`config.mk`:
```
export PLATFORM = ihp-sg13g2
export DESIGN_NAME = rf_wb_sched
export DESIGN_NICKNAME = d
export VERILOG_FILES = /design/src/rtl/rf_wb_sched.sv
export SDC_FILE = /design/constraint.sdc
export NUM_CORES = 1
export LEC_CHECK = 0
export BUFFER_PORTS_ARGS = -buffer_cell sg13g2_buf_2
export CAP_MARGIN = 20
export CORE_MARGIN = 25
export CORE_UTILIZATION = 40
export DETAILED_ROUTE_END_ITERATION = 10
export REMOVE_ABC_BUFFERS = 1
export SETUP_SLACK_MARGIN = 0.3
export SYNTH_ARGS = -nofsm -noshare
export SYNTH_HDL_FRONTEND = slang
export SYNTH_SLANG_ARGS = --single-unit
```
`constraint.sdc`:
```
create_clock -name clock -period 1.7 [get_ports clock]
set_clock_uncertainty 0.2 [all_clocks]
set_input_delay 0.17 -clock clock [delete_from_list [all_inputs] [get_ports clock]]
set_output_delay 0.17 -clock clock [all_outputs]
set_load 0.02 [all_outputs]
```
`src/rtl/rf_wb_sched.sv`:
```
// Write-back scheduler and register scoreboard: arbitrates the single register-file
// write port between ALU and load write-backs and tracks per-register busy bits.
module rf_wb_sched #(
  parameter int DATA_W     = 16,
  parameter int RF_ADDR_W  = 4,
  parameter int STARVE_MAX = 3
) (
  input  logic                 clock,
  input  logic                 rst,
  input  logic                 iss_valid,
  input  logic [RF_ADDR_W-1:0] iss_addr,
  output logic                 iss_ready,
  input  logic                 chk1_en,
  input  logic [RF_ADDR_W-1:0] chk1_addr,
  input  logic                 chk2_en,
  input  logic [RF_ADDR_W-1:0] chk2_addr,
  output logic                 chk_stall,
  input  logic                 a_valid,
  input  logic [RF_ADDR_W-1:0] a_addr,
  input  logic [DATA_W-1:0]    a_data,
  output logic                 a_ready,
  input  logic                 m_valid,
  input  logic [RF_ADDR_W-1:0] m_addr,
  input  logic [DATA_W-1:0]    m_data,
  output logic                 m_ready,
  output logic                 rf_we,
  output logic [RF_ADDR_W-1:0] rf_w_addr,
  output logic [DATA_W-1:0]    rf_w_data,
  output logic                 wb_orphan
);

  localparam int NREG  = 1 << RF_ADDR_W;
  localparam int CNT_W = $clog2(STARVE_MAX + 1);
  localparam logic [CNT_W-1:0] STARVE_LIM = CNT_W'(STARVE_MAX);

  typedef enum logic {PRI_M, PRI_A} pri_t;

  pri_t                 r_state;
  pri_t                 w_state_nxt;
  logic [CNT_W-1:0]     r_starve;
  logic [CNT_W-1:0]     w_starve_nxt;
  logic [NREG-1:0]      r_busy;
  logic [NREG-1:0]      w_busy_nxt;
  logic                 w_gnt_a;
  logic                 w_gnt_m;

  assign a_ready   = w_gnt_a;
  assign m_ready   = w_gnt_m;
  assign iss_ready = ~r_busy[iss_addr];
  assign chk_stall = (chk1_en & r_busy[chk1_addr]) | (chk2_en & r_busy[chk2_addr]);

  // Arbitration and anti-starvation bookkeeping
  always_comb begin
    w_gnt_a      = 1'b0;
    w_gnt_m      = 1'b0;
    w_state_nxt  = r_state;
    w_starve_nxt = r_starve;
    if (r_state == PRI_M) begin
      w_gnt_m = m_valid;
      w_gnt_a = a_valid & ~m_valid;
    end else begin
      w_gnt_a = a_valid;
      w_gnt_m = m_valid & ~a_valid;
    end
    if (w_gnt_a) begin
      w_starve_nxt = '0;
      w_state_nxt  = PRI_M;
    end else if (a_valid) begin
      if (r_starve != STARVE_LIM) w_starve_nxt = r_starve + 1'b1;
      if (w_starve_nxt == STARVE_LIM) w_state_nxt = PRI_A;
    end
  end

  // Clear before set so an issue onto a register hit by an orphan write still marks it busy
  always_comb begin
    w_busy_nxt = r_busy;
    if (rf_we) w_busy_nxt[rf_w_addr] = 1'b0;
    if (iss_valid & iss_ready) w_busy_nxt[iss_addr] = 1'b1;
  end

  // Registered write port, scoreboard and arbiter state
  always_ff @(posedge clock or posedge rst) begin
    if (rst) begin
      r_state   <= PRI_M;
      r_starve  <= '0;
      r_busy    <= '0;
      rf_we     <= 1'b0;
      rf_w_addr <= '0;
      rf_w_data <= '0;
      wb_orphan <= 1'b0;
    end else begin
      r_state   <= w_state_nxt;
      r_starve  <= w_starve_nxt;
      r_busy    <= w_busy_nxt;
      rf_we     <= w_gnt_a | w_gnt_m;
      wb_orphan <= rf_we & ~r_busy[rf_w_addr];
      if (w_gnt_m) begin
        rf_w_addr <= m_addr;
        rf_w_data <= m_data;
      end else if (w_gnt_a) begin
        rf_w_addr <= a_addr;
        rf_w_data <= a_data;
      end
    end
  end

endmodule
```
==> metrics.yaml, run 1 <==
worst_hold_path:
  min_path_type: "in -> reg"
cts:
  cts.htree.levels: 3
  clockBufferDepth: 2
  numCtsBuffers: 9
  clkTransAtPathRegs_ns: 0.05
  insertion_delay_ns: 0.23
  clock_sinks: 41
  cts-root-buf: "buf_4"
  cts_tree: "built"
timing:
  tightest_slew_ns: 0.256
  rsz0062_at_grt: "yes"
  finalCritPeriodShare_pct: 82.3
  period_needed_ns: 1.40
  timing.fmax_mhz: 715
  finalSetupTns_ns: 0
  finalMaxSlewViolations: 0
  hold_viol: 0
  layout_setup_ws_ns: 0.300
  whs_ns: 0.0220
  max_slew_margin_pct: 89.8
  drv_fanout: 0
  setup_viol: 0
logic_synthesis:
  ys.warnings.count: 1
  synthMuxAreaShare_pct: 17.0
  synthSimpleGateAreaFrac_pct: 10.8
  syn_area_per_cell_sq_um: 17.2
  synth_compound_area_share_pct: 20.1
  ys_seq_elements: 41
  postSynthCellCount: 259
  seq_area_frac_synth_pct: 45.0
  synth_comb_area_leader: "compound AO/OA/AOI/OAI gates"
  synth_cell_types: 23
  synth_xor_area_share_pct: 0
  synth_area_sq_mm: 0.00446
cells_and_area:
  layout_commonest_cell: "buf_2"
  diodes: 0
  fin_nets: 477
  final_cell_mix: "87 x buf_2, 73 x o21ai_1, 43 x dlygate4sd3_1"
  drive_gt1_share_pct: 28.1
  synthToLayoutAreaGrowth_pct: 40.7
  final_cells: 423
route:
  drt-total-wl_um: 12000
  route.metal3.wl_um: 5580
  dr.pass1.iters: 4
  wl_metal4_um: 583
  dr.first_iter.drc_count: 187
  vias: 2585
  wl_per_cell_um: 28.5
  metal2_length_um: 5880
  vias_per_cell: 6.11
  ant_nets: 0
  drc: 0
place:
  hpwl_um: 8970
  dp.cells: 353
  globalplace.congestion: 0.561
  buffer_ports.inserted: 84
  dp_slack_ns: 0.273
global_routing:
  track_usage_pct: 6.82
  first_global_vias: 2567
  grt_pass1_wl_um: 18100
  antenna_found_initial: 0
  grt_max_degree: 9
  grt-ovfl-total: 0
status:
  status: "finished clean"
setup_path:
  critPathMaxFanout: 5
  cp.required_ns: 1.33
  crit_path_end_kind: "output pin"
  crit_type: "reg -> out"
  crit_arrival_ns: 1.03
  start_kind: "flop"
job:
  drv_cap: 0
power_and_ir_drop:
  cellPowerDensity_mw_per_mm2: 523
  power_w: 0.00328
  peakVddDrop_mv: 5.81
  p_leak_nw: 328
floorplan:
  num_tap_cells: 0
  initial_core_util_pct: 41.6
  die-area_sq_mm: 0.0242
  core_area_sq_mm: 0.0107
  rows: 27
  die_w_um: 156
  fp.dieH_um: 156
  io_pins: 85
-- layout make-up --
class / instances / area (sq um)
inverters: 27 / 151
multi-input cells: 175 / 2140
repair buffers: 164 / 1780
clock buffers: 9 / 131
fillers: 561 / 4450
clock inverters: 7 / 38.1
flip-flops and latches: 41 / 2040
-- Yosys cell counts --
cell | number | share of area [%]
inv_1 | 27 | 3.3
nand2b_1 | 5 | 1.0
nor3_1 | 1 | 0.20
nor2b_1 | 4 | 0.81
a21oi_1 | 2 | 0.41
or2_1 | 3 | 0.61
a22oi_1 | 20 | 4.9
and2_1 | 1 | 0.20
buf_4 | 1 | 0.33
nand3b_1 | 2 | 0.57
or3_1 | 1 | 0.28
nor2_1 | 2 | 0.33
or2_2 | 1 | 0.24
mux4_1 | 18 | 15
mux2_1 | 4 | 1.6
dfrbpq_1 | 41 | 45
buf_1 | 10 | 1.6
nand2_1 | 31 | 5.0
o21ai_1 | 73 | 15
buf_16 | 1 | 1.0
buf_2 | 4 | 0.81
nand3_1 | 5 | 1.0
nand4_1 | 2 | 0.49
-- worst paths after layout --
path / depth (start not counted) / endpoint / slack, ns / from
hold reg to reg: 2 / r_starve[0]$_DFFE_PP0P_ / 0.11 / r_starve[0]$_DFFE_PP0P_
setup / recovery: 5 / chk_stall / 0.30 / r_busy[4]$_DFF_PP0_
min in group asynchronous: 2 / r_busy[5]$_DFF_PP0_ / 0.08 / rst
hold / removal: 3 / r_busy[15]$_DFF_PP0_ / 0.02 / iss_addr[2]
setup reg to reg: 5 / rf_w_data[6]$_DFFE_PP0P_ / 0.37 / r_state$_DFFE_PP0P_
max in group asynchronous: 4 / rf_w_data[2]$_DFFE_PP0P_ / 0.82 / rst
-- metrics by stage --
stage	utilization [%]	area (sq um)
detailed placement	48.9	5250
floorplan	-	4290
finish	58.5	6280
CTS	57.6	6170
global route	58.5	6280
global placement	48.9	5250
-- logic make-up (layout without fill, tap and decap cells) --
kind of cell           after synthesis  after routing
muxes                               22             22
AOI/OAI and AO/OA                   95             95
and+or+nand+nor                     58             58
buffers and inverters               43            207
DFF                                 41             41
-- critical path: stages (launching register included) --
cell	delay [ns]
dfrbpq_2	0.22
mux4_1	0.20
mux2_1	0.11
nand3b_1	0.05
nand4_1	0.10
buf_2	0.12
-- power by group --
part	internal, W	switching [W]	total, W
clock	0.000207	0.000228	0.000435
sequential	0.00169	0.000205	0.00189
combinational	0.000529	0.000425	0.000955
-- what timing repair did --
action	4_1_cts	5_1_grt
resized for setup	13	13
endpoints found under the hold margin	25	0
hold buffers	44	0
setup buffers	2	8
pin swaps	0	4
setup endpoints to repair	3	6
-- per-layer routing --
metal | vias up | track usage, % | part of all wire [%]
Metal3 | 115 | 11.3 | 46
Metal5 | - | 0 | 0
Metal4 | 0 | 0.170 | 4.8
Metal2 | 1165 | 16.4 | 49
Metal1 | 1305 | - | -
-- flip-flops by register name, summed over array words and instances, names as in the netlist --
| signal | cells |
|---|---|
| rf_w_data | 16 |
| r_busy | 16 |
| rf_we | 1 |
| rf_w_addr | 4 |
| r_starve | 2 |
| r_state | 1 |
| wb_orphan | 1 |
Note: power is estimated with default switching activity, not from simulation.
==> run 2, diff against run 1 <==
--- a/config.mk
+++ b/config.mk
@@ -10,6 +10,7 @@
 export CORE_MARGIN = 25
 export CORE_UTILIZATION = 40
 export DETAILED_ROUTE_END_ITERATION = 10
+export PLACE_DENSITY = 0.67
 export REMOVE_ABC_BUFFERS = 1
 export SETUP_SLACK_MARGIN = 0.3
 export SYNTH_ARGS = -nofsm -noshare
==> constraint.sdc (replaced) <==
create_clock -name clock -period 1.18 [get_ports clock]
set_clock_uncertainty 0.2 [all_clocks]
set_input_delay 0.118 -clock clock [delete_from_list [all_inputs] [get_ports clock]]
set_output_delay 0.118 -clock clock [all_outputs]
set_load 0.02 [all_outputs]
==> run 2 against run 1 <==
Against the previous run:
- the run now ends with negative hold slack, negative setup slack unresolved
- non-clock buffer count is 26 higher
- power up 61%
- first-iteration DRC count rose by 78%
- final area increased by 17%
- sequential power grew 46%
- global-route usage up 0.90 points
- routed wire length increased by 29%
- die area stayed put
- critical path type unchanged
- largest cell class is now non-clock buffers
- highest routed layer is now Metal5
==> metrics.yaml, run 2 (same netlist as run 1, synthesis figures left out) <==
status:
  status: "finished with violations"
  violations: "negative hold slack, negative setup slack"
cts:
  clockBufferDepth: 2
  cts.htree.levels: 3
  hold_buffers: 35
  insertion_delay_ns: 0.23
  cts_tree: "built"
  cts-root-buf: "buf_4"
  clock_sinks: 41
  numCtsBuffers: 9
  clkTransAtPathRegs_ns: 0.05
timing:
  setup_viol: 5
  finalMaxSlewViolations: 0
  max_slew_margin_pct: 91.0
  finalCritPeriodShare_pct: 116
  timing.fmax_mhz: 732
  layout_setup_ws_ns: -0.185
  hold_viol: 15
  period_needed_ns: 1.37
  whs_ns: -0.116
  tightest_slew_ns: 0.225
  rsz0062_at_grt: "yes"
  drv_fanout: 0
route:
  route.metal3.wl_um: 6780
  drc: 0
  top_layer: "Metal5"
  metal2_length_um: 7380
  ant_nets: 0
  wl_metal4_um: 1350
  vias: 3099
  vias_per_cell: 6.90
  wl_per_cell_um: 34.7
  dr.first_iter.drc_count: 333
  dr.pass1.iters: 5
  drt-total-wl_um: 15600
place:
  dp_slack_ns: -0.0206
  hpwl_um: 9000
  dp.cells: 363
  globalplace.congestion: 0.585
  buffer_ports.inserted: 84
cells_and_area:
  multiInputGateArea_sq_mm: 0.00218
  reg_top3: "r_busy: 16 flops, rf_w_data: 16 flops, rf_w_addr: 4 flops"
  fin_nets: 503
  drive_gt1_share_pct: 39.9
  final_cells: 449
  seqCellArea_sq_mm: 0.00208
  diodes: 0
  final_cell_mix: "73 x o21ai_1, 73 x buf_2, 38 x dfrbpq_2"
  fill_cells: 442
  synthToLayoutAreaGrowth_pct: 65.0
power_and_ir_drop:
  peakVddDrop_mv: 7.19
  cellPowerDensity_mw_per_mm2: 718
  p_leak_nw: 302
global_routing:
  grt-ovfl-total: 0
  antenna_found_initial: 0
  track_usage_pct: 7.71
  grt_pass1_wl_um: 20600
  grt_max_degree: 9
  first_global_vias: 2866
worst_hold_path:
  whs_path_depth: 3
  min_path_type: "in -> reg"
setup_path:
  crit_path_end_kind: "output pin"
  cp.required_ns: 0.86
  crit_arrival_ns: 1.05
  start_kind: "flop"
  r2r_cells: 9
  critPathMaxFanout: 5
  crit_type: "reg -> out"
floorplan:
  die-area_sq_mm: 0.0242
  num_tap_cells: 0
  initial_core_util_pct: 41.6
  rows: 27
  die_w_um: 156
  io_pins: 85
  fp.dieH_um: 156
  core_area_sq_mm: 0.0107
job:
  drv_cap: 0
## run 2: worst paths after layout
kind | start | slack [ns] | end
setup / recovery | r_busy[9]$_DFF_PP0_ | -0.19 | iss_ready
hold / removal | m_data[0] | -0.12 | rf_w_data[0]$_DFFE_PP0P_
setup reg to reg | r_state$_DFFE_PP0P_ | -0.04 | r_state$_DFFE_PP0P_
hold reg to reg | rf_we$_DFF_PP0_ | 0.12 | wb_orphan$_DFF_PP0_
max in group asynchronous | rst | 0.46 | rf_w_data[1]$_DFFE_PP0P_
min in group asynchronous | rst | 0.03 | rf_w_addr[3]$_DFFE_PP0P_
## run 2: metal layers
layer,vias up,GRT usage (%)
Metal1,1367,-
Metal2,1487,18.9
Metal3,235,12.5
Metal4,10,0.246
Metal5,-,0
## run 2: area by class of cell
class                           count  area share (%)
Timing Repair Buffer              190            37.7
Multi-Input combinational cell    175            29.7
Sequential cell                    41            28.2
Inverter                           27            2.09
Clock buffer                        9            1.77
Clock inverter                      7           0.517
## run 2: report_power, final
| group | switching (W) | internal [W] |
|---|---|---|
| Clock | 0.000335 | 0.000298 |
| Sequential | 0.000306 | 0.00246 |
| Combinational | 0.000771 | 0.00112 |
| Total | 0.00141 | 0.00387 |
## run 2: what timing repair did
| action | CTS | global route |
|---|---|---|
| endpoints found under the hold margin | 30 | 16 |
| pin swaps | 11 | 23 |
| setup buffers | 20 | 15 |
| cloned | 0 | 0 |
| setup endpoints to repair | 48 | 65 |
| resized for setup | 63 | 59 |
## run 2: critical path, stage by stage (launching register included)
cell	delay [ns]
dfrbpq_2	0.22
buf_1	0.08
mux4_1	0.20
mux4_1	0.21
inv_2	0.04
buf_8	0.07
## run 2: per-stage QoR
step / TNS (ns) / power (W) / instance area (sq um) / utilization, %
after floorplan: -6.63 / 0.00336 / 4290 / -
after global placement: -0.00145 / 0.00390 / 5390 / 50.3
after detailed placement: -0.0779 / 0.00390 / 5400 / 50.3
after CTS: -0.304 / 0.00488 / 6750 / 62.9
after global routing: -0.927 / 0.00550 / 7360 / 68.6
final: -0.419 / 0.00528 / 7360 / 68.6
